## config.mk

```make
export PLATFORM = asap7
export DESIGN_NAME = muldiv_unit
export DESIGN_NICKNAME = d
export VERILOG_FILES = /design/src/rtl/muldiv_pkg.sv /design/src/rtl/muldiv_step.sv /design/src/rtl/muldiv_unit.sv
export SDC_FILE = /design/constraint.sdc
export NUM_CORES = 1
export LEC_CHECK = 0
export BUFFER_PORTS_ARGS = -buffer_cell BUFx4_ASAP7_75t_R
export CORE_MARGIN = 1
export CORE_UTILIZATION = 60
export CORNER = TC
export DETAILED_ROUTE_END_ITERATION = 12
export PLACE_DENSITY = 0.88
export REMOVE_ABC_BUFFERS = 1
export SLEW_MARGIN = 30
export SYNTH_ARGS = -nofsm -noshare
export SYNTH_HDL_FRONTEND = slang
export SYNTH_HIERARCHICAL = 1
export SYNTH_MINIMUM_KEEP_SIZE = 0
export SYNTH_SLANG_ARGS = --single-unit
export TNS_END_PERCENT = 20
```

## constraint.sdc

```tcl
# times in ps, capacitances in fF
create_clock -name clk -period 960 [get_ports clk]
set_input_delay 48 -clock clk [delete_from_list [all_inputs] [get_ports clk]]
set_output_delay 48 -clock clk [all_outputs]
set_load 1 [all_outputs]
```

## src/rtl/muldiv_pkg.sv

```systemverilog
// Shared types and constants for the iterative multiply/divide unit.
package muldiv_pkg;

    localparam int MD_WIDTH = 32;

    typedef enum logic [1:0] {
        MD_MULT  = 2'd0,
        MD_MULTU = 2'd1,
        MD_DIV   = 2'd2,
        MD_DIVU  = 2'd3
    } muldiv_op_t;

    typedef enum logic [1:0] {
        MD_IDLE = 2'd0,
        MD_CALC = 2'd1,
        MD_FIX  = 2'd2
    } md_state_t;

endpackage

```

## src/rtl/muldiv_step.sv

```systemverilog
// One iteration of the unsigned engine: shift-add multiply or restoring divide on {hi, lo}.
// Purely combinational; the caller registers the result each CALC cycle.
module muldiv_step
    import muldiv_pkg::*;
#(
    parameter int WIDTH = MD_WIDTH
) (
    input  logic             is_div_i,
    input  logic [WIDTH-1:0] acc_hi_i,
    input  logic [WIDTH-1:0] acc_lo_i,
    input  logic [WIDTH-1:0] opnd_i,
    output logic [WIDTH-1:0] nxt_hi_o,
    output logic [WIDTH-1:0] nxt_lo_o
);

    logic [WIDTH:0]   sum;
    logic [WIDTH:0]   shl;
    logic [WIDTH-1:0] diff;
    logic             borrow;

    always_comb begin
        sum    = {1'b0, acc_hi_i} + (acc_lo_i[0] ? {1'b0, opnd_i} : {(WIDTH+1){1'b0}});
        shl    = {acc_hi_i, acc_lo_i[WIDTH-1]};
        borrow = shl < {1'b0, opnd_i};
        // Without a borrow the true difference is below the divisor, so it fits in WIDTH bits.
        diff   = shl[WIDTH-1:0] - opnd_i;
        nxt_hi_o = sum[WIDTH:1];
        nxt_lo_o = {sum[0], acc_lo_i[WIDTH-1:1]};
        if (is_div_i) begin
            nxt_hi_o = borrow ? shl[WIDTH-1:0] : diff;
            nxt_lo_o = {acc_lo_i[WIDTH-2:0], ~borrow};
        end
    end

endmodule

```

## src/rtl/muldiv_unit.sv

```systemverilog
// Multi-cycle mult/multu/div/divu sequencer owning HI/LO; 33 busy cycles per operation.
// Operands become magnitudes on entry, the step engine runs unsigned, FIX restores signs.
module muldiv_unit
    import muldiv_pkg::*;
#(
    parameter int WIDTH = MD_WIDTH,
    parameter int STEPS = WIDTH
) (
    input  logic             clk,
    input  logic             reset,
    input  logic             start,
    input  logic [1:0]       op,
    input  logic [WIDTH-1:0] a,
    input  logic [WIDTH-1:0] b,
    input  logic             mthi_en,
    input  logic             mtlo_en,
    input  logic [WIDTH-1:0] wdata,
    output logic [WIDTH-1:0] hi,
    output logic [WIDTH-1:0] lo,
    output logic             busy,
    output logic             done
);

    localparam int CW = $clog2(STEPS);

    md_state_t        state_q;
    logic [CW-1:0]    cnt_q;
    logic             is_div_q, neg_q, rem_neg_q, dz_q, done_q;
    logic [WIDTH-1:0] opnd_q, acc_hi_q, acc_lo_q, hi_q, lo_q;
    logic [WIDTH-1:0] acc_hi_d, acc_lo_d, hi_d, lo_d;

    muldiv_op_t       op_e;
    logic             is_div_in, signed_in;
    logic [WIDTH-1:0] a_mag, b_mag, quo_fix, rem_fix;
    logic [2*WIDTH-1:0] prod, prod_fix;

    assign op_e      = muldiv_op_t'(op);
    assign is_div_in = (op_e == MD_DIV) || (op_e == MD_DIVU);
    assign signed_in = (op_e == MD_MULT) || (op_e == MD_DIV);
    // Unsigned WIDTH-bit magnitude is exact even for the most negative value.
    assign a_mag = (signed_in && a[WIDTH-1]) ? (~a + 1'b1) : a;
    assign b_mag = (signed_in && b[WIDTH-1]) ? (~b + 1'b1) : b;

    muldiv_step #(.WIDTH(WIDTH)) u_step (
        .is_div_i (is_div_q),
        .acc_hi_i (acc_hi_q),
        .acc_lo_i (acc_lo_q),
        .opnd_i   (opnd_q),
        .nxt_hi_o (acc_hi_d),
        .nxt_lo_o (acc_lo_d)
    );

    always_comb begin
        prod     = {acc_hi_q, acc_lo_q};
        prod_fix = neg_q ? (~prod + 1'b1) : prod;
        quo_fix  = dz_q ? {WIDTH{1'b1}} : (neg_q ? (~acc_lo_q + 1'b1) : acc_lo_q);
        rem_fix  = rem_neg_q ? (~acc_hi_q + 1'b1) : acc_hi_q;
        hi_d     = is_div_q ? rem_fix : prod_fix[2*WIDTH-1:WIDTH];
        lo_d     = is_div_q ? quo_fix : prod_fix[WIDTH-1:0];
    end

    always_ff @(posedge clk) begin
        if (reset) begin
            state_q   <= MD_IDLE;
            cnt_q     <= '0;
            is_div_q  <= 1'b0;
            neg_q     <= 1'b0;
            rem_neg_q <= 1'b0;
            dz_q      <= 1'b0;
            opnd_q    <= '0;
            acc_hi_q  <= '0;
            acc_lo_q  <= '0;
            hi_q      <= '0;
            lo_q      <= '0;
            done_q    <= 1'b0;
        end else begin
            done_q <= 1'b0;
            case (state_q)
                MD_IDLE: begin
                    if (start) begin
                        is_div_q  <= is_div_in;
                        neg_q     <= signed_in && (a[WIDTH-1] ^ b[WIDTH-1]);
                        rem_neg_q <= signed_in && a[WIDTH-1];
                        dz_q      <= is_div_in && (b == '0);
                        opnd_q    <= is_div_in ? b_mag : a_mag;
                        acc_lo_q  <= is_div_in ? a_mag : b_mag;
                        acc_hi_q  <= '0;
                        cnt_q     <= '0;
                        state_q   <= MD_CALC;
                    end else begin
                        if (mthi_en) hi_q <= wdata;
                        if (mtlo_en) lo_q <= wdata;
                    end
                end
                MD_CALC: begin
                    acc_hi_q <= acc_hi_d;
                    acc_lo_q <= acc_lo_d;
                    cnt_q    <= cnt_q + 1'b1;
                    if (cnt_q == CW'(STEPS - 1)) state_q <= MD_FIX;
                end
                MD_FIX: begin
                    hi_q    <= hi_d;
                    lo_q    <= lo_d;
                    done_q  <= 1'b1;
                    state_q <= MD_IDLE;
                end
                default: state_q <= MD_IDLE;
            endcase
        end
    end

    assign hi   = hi_q;
    assign lo   = lo_q;
    assign busy = (state_q != MD_IDLE);
    assign done = done_q;

endmodule

```

==> results.yml, run 1 <==
outcome:
  outcome: "finished, final reports clean"
cells_and_area:
  antenna-diode-count: 0
  fin_nets: 2600
  fill_cells: 2111
  layout-drive-gt1-share_pct: 43.1
  layout.cells.non_filler: 2666
  area_delta_synth_final_pct: 6.80
pwr:
  p_leak_uw: 0.296
  clockPowerShare_pct: 30.1
  combPwrFrac_pct: 41.4
  power_frac_seq_pct: 28.6
  cellPowerDensity_nw_per_um2: 2890
  p_switching_uw: 298
  vdd_drop_max_uv: 2980
  internal-power_uw: 571
  sw_frac_of_total_pct: 34.3
placed_design:
  hpwl_um: 5830
  place_inst: 2624
  gp_congestion: 0.646
  place.port_buffers: 168
route:
  post_drt_wl_per_cell_um: 2.77
  first_pass_iters: 5
  antenna_left: 0
  via_per_inst: 9.07
  route.detailed.drc: 0
  drtIter0Drc: 805
  route.m3.wl_um: 3570
  routed_wl_um: 7400
  dr_wl_m4_um: 1140
  wl_m2_um: 2410
  num_vias: 24200
yosys:
  yosys_warnings: 33
  avgSynthCellArea_um2: 0.114
  ys_types: 49
  synth_area_leaders: "DFFHQNx1 18%, XNOR2x2 12%, AO21x1 8.1%, AND2x2 6.9%, OA21x2 5.1%"
  synthArstFlopShare_pct: 0
  synth_seq_cells: 172
  seq_area_frac_synth_pct: 17.8
  synth_top_area_share_pct: 17.8
  yosysTopAreaCell: "DFFHQNx1"
  ys.flop_type: "DFFHQNx1"
  synth_area_um2: 281
  netlist_instances: 2465
timing:
  timing.setup.tns_ps: 0
  rsz0062_at_grt: "false"
  final-setup-viol-count: 0
  timing.hold.ws_ps: 3.75
  finClkSkew_ps: 14.0
  min_period_ps: 608
  fin_crit_sh_pct: 63.4
  worst_pin_slew_ps: 217
  slew_headroom_pct: 32.3
  maxSlewViolCount: 0
  max_clock_freq_mhz: 1640
  finalHoldViolCount: 0
setup_path:
  start_kind: "flip-flop"
  path_class: "flip-flop to flip-flop"
  worst_setup_path_end_kind: "flip-flop"
  cp.required_ps: 1030
  r2r_slack_ps: 352
  critical_path_peak_fanout: 78
  critPathCapture: "acc_hi_q[31]$_SDFFE_PP0P_"
  worstRegToRegCells: 16
  setup.worst_path.start: "acc_lo_q[0]$_SDFFE_PP0P_"
  r2r_end: "acc_hi_q[31]$_SDFFE_PP0P_"
  cp.arrival_ps: 678
  rr_startpoint: "acc_lo_q[0]$_SDFFE_PP0P_"
clock_tree:
  clk_latency_ps: 86
  htree_levels: 4
  cts_setup_buffers: 0
  post_cts_resized: 0
  cts_tree: "built"
  clk_pin_slew_ps: 15
  cts.sinks: 172
  clockRootBuffer: "BUFx8"
  clockBufferDepth: 2
  cts_buffers: 17
  holdBufCountCts: 3
floorplan:
  placementRows: 79
  start_util_pct: 61.1
  die_w_um: 23.7
  dieArea_um2: 560
  die_height_um: 23.7
  ios: 169
  core_area_um2: 461
grt:
  grt-ovfl-total: 0
  grt_pass1_vias: 20600
  grt_max_degree: 82
  grtUsageTotal_pct: 15.3
  grt_pass1_wl_um: 11100
run:
  cap_violations: 0
min_path:
  min_path_type: "input pin to flip-flop"
## synth_stat cells (all sizes together), types with 44 or more instances
library cell	n
INV	263
AO21	260
AND2	225
XNOR2	218
BUF	177
DFFHQN	172
OA21	140
NAND2	120
OA211	105
OR3	94
AO32	82
AND4	79
NOR2	75
AND3	63
OR2	57
AOI21	44
## cell usage in the layout, fill, tap and decap left out, types with 8 or more instances in the layout
cell type  count
XNOR2x2      205
OR3x1         94
OR4x1         27
BUFx16f       17
INVx1        258
BUFx3         10
AOI21x1       44
AND4x1        76
AND5x1        19
OA211x2      105
AND2x2       223
AND3x1        63
DFFHQNx1     171
NAND2x1      119
OR5x1          9
NOR2x1        75
OA21x2       140
MAJx2         39
BUFx4        168
AO221x1       35
AO21x1       260
XOR2x2        34
AO32x1        81
OA31x2         8
XNOR2x1       13
AO31x2        11
AOI211x1      14
OAI21x1       39
OA22x2        14
OR2x2         57
## worst min-delay path by stage
stage	from	end	slack (ps)	depth (start not counted)
global route	wdata[14]	hi[14]$_SDFFE_PP0P_	2	3
CTS	wdata[14]	hi[14]$_SDFFE_PP0P_	4	3
global placement	lo[5]$_SDFFE_PP0P_	lo[5]$_SDFFE_PP0P_	62	1
finish	wdata[14]	hi[14]$_SDFFE_PP0P_	4	3
floorplan	reset	acc_lo_q[4]$_SDFFE_PP0P_	43	1
detailed placement	lo[5]$_SDFFE_PP0P_	lo[5]$_SDFFE_PP0P_	61	1
## metrics by stage
step | setup slack, ps | area, um2 | util [%] | total power (uW)
final | 352 | 301 | 65.2 | 869
after global routing | 330 | 301 | 65.2 | 885
after CTS | 348 | 299 | 64.9 | 861
after detailed placement | 359 | 290 | 62.9 | 605
after global placement | 366 | 290 | 62.9 | 600
after floorplan | 215 | 267 | - | 537
## sequential cells by signal (all words and copies together), names as in the netlist
register and count:
acc_hi_q 32, acc_lo_q 32, hi 32, lo 32
opnd_q 32, cnt_q 5, state_q 2, done 1
dz_q 1, is_div_q 1, neg_q 1, rem_neg_q 1
## power groups by stage
| stage | Combinational (uW) | Clock, uW | Sequential [uW] |
|---|---|---|---|
| 2_1_floorplan | 286 | 0 | 251 |
| 3_3_place_gp | 347 | 0 | 254 |
| 3_5_place_dp | 351 | 0 | 254 |
| 4_1_cts | 352 | 261 | 248 |
| 5_1_grt | 370 | 267 | 248 |
| 6_report | 360 | 261 | 248 |
## worst max-delay path, stage by stage, from the launching register on
cell      delay, ps
DFFHQNx1         79
INVx2            12
BUFx3            56
AND2x2           57
NAND2x1          19
FAx1             40
AO21x1           31
AO22x1           26
AO32x1           36
OA21x2           25
OA21x2           27
AO21x1           29
AO21x1           32
AND4x1           22
OR4x1            37
OA31x2           28
AO32x1           28
## area by class of cell
class	count	area, um2	area share (%)
Clock buffer	22	6.66	2.22
Sequential cell	172	50.2	16.7
Tap cell	158	4.61	1.53
Multi-Input combinational cell	1853	205	68.3
Clock inverter	10	2.48	0.825
Inverter	263	11.6	3.86
Timing Repair Buffer	188	19.7	6.54
## routing by layer
layer,up-vias,global-route usage (%),share of wire (%)
M7,-,0.100,0.054
M6,6,0.0220,0.054
M5,6,3.65,3.6
M4,209,4.06,15
M3,2542,31.0,48
M2,12700,35.6,33
M1,8734,-,-
## kinds of logic after synthesis
kind of cell / count (synthesis) / synth area share (%)
compound gates: 783 / 31.2
xor+xnor: 252 / 14.4
flops: 172 / 17.8
fa+ha+maj: 41 / 1.96
buf+inv: 440 / 9.19
simple gates: 777 / 25.4
Power figures use the tool's default switching activity.
==> run 2: changes to the inputs <==
==> constraint.sdc (replaced) <==
# times in ps, capacitances in fF
create_clock -name clk -period 580 [get_ports clk]
set_input_delay 29 -clock clk [delete_from_list [all_inputs] [get_ports clk]]
set_output_delay 29 -clock clk [all_outputs]
set_load 1 [all_outputs]
==> run 2 against run 1 <==
Compared with the run above: critical path depth is 3 lower; power is 65% higher; count of clock-buffer cells in the layout is 4 lower; sequential share of layout area is 0.17 points lower; critical path type unchanged; core utilization is 0.67 points higher; fmax is 11% higher; clock power is 62% higher; flip-flop and latch count stayed put; clock skew is 5.6 ps lower; first-iteration DRC count is 8.8% higher; highest routed layer is now M6.
==> results.yml, run 2 (synthesis results as in run 1) <==
outcome:
  outcome: "finished, final reports clean"
cells_and_area:
  design_area_um2: 304
  area_delta_synth_final_pct: 7.89
  layout-drive-gt1-share_pct: 44.2
  antenna-diode-count: 0
  final_common_cell: "AO21x1"
  fin_nets: 2649
  mostFrequentLayoutCells: "260 x AO21x1, 258 x INVx1, 223 x AND2x2, 205 x XNOR2x2, 171 x DFFHQNx1"
  finish.utilization_pct: 65.9
setup_path:
  start_kind: "flip-flop"
  crit_family: "compound AO/OA/AOI/OAI gates"
  slowest_stage: "DFFHQNx1"
  worstRegToRegCells: 13
  cp.arrival_ps: 623
  path_common_cell: "AO21x1"
  cp.required_ps: 655
  crit_buf_inv: 2
  path_cells: "INVx2 > BUFx10 > NAND2x1 > XNOR2x2 > AO32x1 > AO21x1 > AO221x1 > AO21x1 > AO21x1 > AND4x1 > OR4x1 > OA31x2 > AO32x1"
  r2r_slack_ps: 32
  r2r_end: "acc_hi_q[31]$_SDFFE_PP0P_"
  critical_path_peak_fanout: 74
  slowest_delay_ps: 80
  worst_setup_path_end_kind: "flip-flop"
  path_class: "flip-flop to flip-flop"
  rr_startpoint: "acc_lo_q[0]$_SDFFE_PP0P_"
floorplan:
  ios: 169
  dieArea_um2: 560
  start_util_pct: 61.1
  die_w_um: 23.7
  core_area_um2: 461
  die_height_um: 23.7
  placementRows: 79
route:
  route.detailed.drc: 0
  drtIter0Drc: 876
  wl_m2_um: 2450
  dr_wl_m4_um: 1340
  num_vias: 24800
  route.m3.wl_um: 3770
  first_pass_iters: 4
  post_drt_wl_per_cell_um: 2.91
  antenna_left: 0
  via_per_inst: 9.13
  routed_wl_um: 7910
clock_tree:
  cts_buffers: 17
  clk_latency_ps: 84
  cts_setup_buffers: 0
  htree_levels: 4
  cts.sinks: 172
  clockBufferDepth: 2
  cts_tree: "built"
  clk_pin_slew_ps: 16
  holdBufCountCts: 24
  clockRootBuffer: "BUFx8"
  post_cts_resized: 0
grt:
  grt_pass1_wl_um: 11700
  grt_max_degree: 94
  grtUsageTotal_pct: 16.4
  grt-ovfl-total: 0
  grt_pass1_vias: 21400
timing:
  maxSlewViolCount: 0
  worst_pin_slew_ps: 194
  max_clock_freq_mhz: 1830
  rsz0062_at_grt: "false"
  finClkSkew_ps: 8.44
  slew_headroom_pct: 39.5
  final-setup-viol-count: 0
  fin_crit_sh_pct: 94.5
  min_period_ps: 548
  finalHoldViolCount: 0
placed_design:
  hpwl_um: 6160
  gp_congestion: 0.686
  placed_area_um2: 293
  place.port_buffers: 168
run:
  cap_violations: 0
pwr:
  vdd_drop_max_uv: 4280
  cellPowerDensity_nw_per_um2: 4730
  p_leak_uw: 0.302
min_path:
  hold_start: "wdata[30]"
  min_path_type: "input pin to flip-flop"
  holdPathEnd: "hi[30]$_SDFFE_PP0P_"
  min_path_cells: 3
[run 2: cell count changes in the layout (fill, tap and decap cells not counted), sizes merged]
cell  previous run  this run
BUF            210       255
INV            267       271
[run 2: layout make-up]
type / instances / area (um2)
Timing Repair Buffer: 237 / 23.1
Clock inverter: 14 / 3.02
Inverter: 263 / 11.6
Sequential cell: 172 / 50.2
Multi-Input combinational cell: 1853 / 205
Tap cell: 158 / 4.61
Fill cell: 2152 / 157
Clock buffer: 18 / 5.74
[run 2: worst max path at each step]
stage / depth (start not counted) / from / slack, ps / endpoint
2_1_floorplan: 7 / is_div_q$_SDFFE_PP0P_ / -165 / acc_lo_q[0]$_SDFFE_PP0P_
3_3_place_gp: 15 / acc_lo_q[0]$_SDFFE_PP0P_ / 68 / acc_hi_q[31]$_SDFFE_PP0P_
3_5_place_dp: 15 / acc_lo_q[0]$_SDFFE_PP0P_ / 59 / acc_hi_q[31]$_SDFFE_PP0P_
4_1_cts: 15 / acc_lo_q[0]$_SDFFE_PP0P_ / 51 / acc_hi_q[31]$_SDFFE_PP0P_
5_1_grt: 13 / acc_lo_q[0]$_SDFFE_PP0P_ / 27 / acc_hi_q[31]$_SDFFE_PP0P_
6_report: 13 / acc_lo_q[0]$_SDFFE_PP0P_ / 32 / acc_hi_q[31]$_SDFFE_PP0P_
[run 2: worst reg2reg max path: cells and delay by family, from the launching register on]
family | cells | stage delay, ps
xor+xnor | 1 | 45
compound gates | 7 | 212
buf+inv | 2 | 64
simple gates | 3 | 139
flops | 1 | 80
[run 2: layer usage]
metal	global-route usage [%]	share of wire [%]	up-vias
M1	-	-	8829
M2	37.6	31	12900
M3	32.8	48	2800
M4	4.86	17	255
M5	4.79	4.5	4
M6	0	0.025	0
M7	0	0	-
[run 2: metrics by stage]
step | total power [uW] | TNS (ps) | cells | hold slack, ps | worst slack, ps
3_5_place_dp | 1010 | 0 | 2659 | 58.6 | 59.3
2_1_floorplan | 889 | -7031 | 2288 | 23.7 | -165
6_report | 1440 | 0 | 2715 | 3.07 | 32.1
3_3_place_gp | 1000 | 0 | 2659 | 58.5 | 67.7
5_1_grt | 1460 | 0 | 2715 | 1.35 | 27.1
4_1_cts | 1420 | 0 | 2715 | 0.00717 | 51.0
[run 2: report_power, final]
part,total (uW),internal [uW],leakage (uW),switching [uW]
clock network,424,234,0.0117,191
registers,410,385,0.0385,25.1
logic,603,303,0.251,300
total,1440,922,0.302,515
==> run 3: changes to the inputs <==
--- a/config.mk
+++ b/config.mk
@@ -5,6 +5,7 @@
 export SDC_FILE = /design/constraint.sdc
 export NUM_CORES = 1
 export LEC_CHECK = 0
+export ABC_AREA = 1
 export BUFFER_PORTS_ARGS = -buffer_cell BUFx4_ASAP7_75t_R
 export CORE_MARGIN = 1
 export CORE_UTILIZATION = 60
==> run 3 against run 2 <==
Compared with the run above: critical path depth up 2; worst hold slack better by 0.23 ps; wire length up 9.6%; power up 6.1%; sequential power down 1%; first-iteration DRC count down 49%; cell count up 26%; critical endpoint is now acc_hi_q[0]$_SDFFE_PP0P_; largest cell class unchanged; largest power group unchanged.
==> results.yml, run 3 <==
grt:
  grt_max_degree: 67
  grt-ovfl-total: 0
  grtUsageTotal_pct: 15.9
  grt_pass1_wl_um: 13100
  grt_pass1_vias: 24100
yosys:
  yosys_warnings: 33
  synth_area_leaders: "DFFHQNx1 15%, AOI21x1 12%, NAND2x1 9.8%, NOR2x1 9.6%, OAI21x1 9.0%"
  yosysTopAreaCell: "DFFHQNx1"
  netlist_instances: 3128
  synth_top_area_share_pct: 15.1
  netlist_top_cells_count: "476 x INVx1, 373 x NAND2x1, 365 x NOR2x1"
  synth_area_um2: 332
  seq_area_frac_synth_pct: 15.1
  synth_most_common_cell: "INVx1"
  synth_seq_cells: 172
  synthArstFlopShare_pct: 0
  ys.flop_type: "DFFHQNx1"
  avgSynthCellArea_um2: 0.106
  ys_types: 42
setup_path:
  critical_path_peak_fanout: 23
  worst_setup_path_end_kind: "flip-flop"
  worstRegToRegCells: 15
  rr_startpoint: "acc_hi_q[23]$_SDFFE_PP0P_"
  setup.worst_path.start: "acc_hi_q[23]$_SDFFE_PP0P_"
  cp.arrival_ps: 587
  path_cells: "INVx1 > XOR2x2 > NOR2x2 > INVx3 > NOR2x2 > INVx3 > NOR2x2 > INVx3 > NOR2x2 > AOI21x1 > BUFx6f > NOR2x1 > NOR2x1 > AOI21x1 > AO32x1"
  cp.required_ps: 650
  path_common_cell: "NOR2x2"
  slowest_delay_ps: 70
  path_class: "flip-flop to flip-flop"
  slowest_stage: "DFFHQNx1"
  start_kind: "flip-flop"
pwr:
  sw_frac_of_total_pct: 40.7
  cellPowerDensity_nw_per_um2: 4290
  combPwrFrac_pct: 46.0
  power_frac_seq_pct: 26.6
  clockPowerShare_pct: 27.4
  p_leak_uw: 0.325
  internal-power_uw: 904
  p_switching_uw: 622
  vdd_drop_max_uv: 3050
timing:
  timing.hold.ws_ps: 3.30
  finalHoldViolCount: 0
  max_clock_freq_mhz: 1940
  fin_crit_sh_pct: 89.1
  finClkSkew_ps: 13.1
  min_period_ps: 517
  timing.setup.tns_ps: 0
  worst_pin_slew_ps: 245
  final-setup-viol-count: 0
  slew_headroom_pct: 23.5
  rsz0062_at_grt: "false"
  maxSlewViolCount: 0
clock_tree:
  clockBufferDepth: 2
  clk_pin_slew_ps: 16
  cts_buffers: 17
  clk_latency_ps: 87
  cts_tree: "built"
  cts.sinks: 172
  clockRootBuffer: "BUFx8"
  htree_levels: 4
  post_cts_resized: 0
cells_and_area:
  area_delta_synth_final_pct: 7.19
  design_area_um2: 356
  finish.utilization_pct: 65.3
  layout.cells.non_filler: 3418
  antenna-diode-count: 0
  layout-drive-gt1-share_pct: 23.7
  mostFrequentLayoutCells: "469 x INVx1, 373 x NAND2x1, 365 x NOR2x1, 350 x AOI21x1, 257 x OAI21x1"
  final_common_cell: "INVx1"
  fin_nets: 3339
floorplan:
  start_util_pct: 61.0
  dieArea_um2: 651
  ios: 169
  placementRows: 86
  die_height_um: 25.5
  core_area_um2: 544
  die_w_um: 25.5
route:
  post_drt_wl_per_cell_um: 2.54
  first_pass_iters: 4
  drtIter0Drc: 450
  route.detailed.drc: 0
  num_vias: 27500
  routed_wl_um: 8670
  antenna_left: 0
  via_per_inst: 8.03
min_path:
  hold_start: "wdata[2]"
  min_path_cells: 4
  min_path_type: "input pin to flip-flop"
placed_design:
  hpwl_um: 7090
  gp_congestion: 0.668
  place_inst: 3343
  place.port_buffers: 168
  placed_area_um2: 344
outcome:
  outcome: "finished, final reports clean"
run:
  cap_violations: 0
[run 3: cell types whose count changed in the layout (fill, tap and decap cells not counted), sizes merged, moves of 108 or more]
| cell | previous run | this run |
|---|---|---|
| NOR2 | 75 | 382 |
| AOI21 | 44 | 350 |
| NAND2 | 120 | 389 |
| INV | 271 | 502 |
| OAI21 | 39 | 257 |
| XNOR2 | 218 | 36 |
| AND2 | 225 | 117 |
[run 3: final cells by class]
type | count | area, um2
inverter | 495 | 22.1
clock buffer | 21 | 6.42
tap | 172 | 5.02
sequential | 172 | 50.2
clock inverter | 10 | 1.75
timing repair buffer | 249 | 24.6
fill | 2631 | 189
multi-input combinational | 2299 | 245
[run 3: repair_timing]
item	CTS	global route
hold endpoints to repair	53	0
hold buffers	42	0
setup buffers	0	0
[run 3: logic make-up (layout without fill, tap and decap cells)]
logic type	count (synthesis)	after routing	share of synthesized area (%)
AOI/OAI and AO/OA	1099	1099	36.7
xor gates and xnor gates	129	129	6.24
adders and majority gates	4	4	0.202
buffers and inverters	657	775	10.9
DFF	172	172	15.1
and+or+nand+nor	1067	1067	30.9
[run 3: path summary, 6_finish.rpt]
kind | to | slack, ps
max | acc_hi_q[0]$_SDFFE_PP0P_ | 63
min | hi[2]$_SDFFE_PP0P_ | 3
max reg2reg | acc_hi_q[0]$_SDFFE_PP0P_ | 63
min reg2reg | lo[5]$_SDFFE_PP0P_ | 61
[run 3: per-stage QoR]
step           worst slack, ps  total power, uW
3_5_place_dp              95.9             1100
2_1_floorplan             -216              972
6_report                  63.4             1530
5_1_grt                   58.3             1560
4_1_cts                   87.2             1510
3_3_place_gp               102             1090
[run 3: power by group through the flow]
stage	combinational [uW]	clock, uW	sequential (uW)
after floorplan	558	0	414
after global placement	676	0	416
after detailed placement	682	0	416
after CTS	690	416	406
after global routing	725	426	407
final	701	418	406
[run 3: routing by layer]
metal	GRT usage, %	up-vias	routed length, um
M6	0.0482	4	9
M4	5.76	227	1420
M5	2.69	14	226
M1	-	10400	-
M3	33.1	2319	4300
M2	35.5	14500	2700
M7	0.172	-	10
[run 3: worst max-delay path, delay by kind of cell, from the launching register on]
family / cells / cell delay (ps)
AND/OR/NAND/NOR: 6 / 97
AO/OA/AOI/OAI: 3 / 111
buffers and inverters: 5 / 139
XOR/XNOR: 1 / 61
flip-flops: 1 / 70
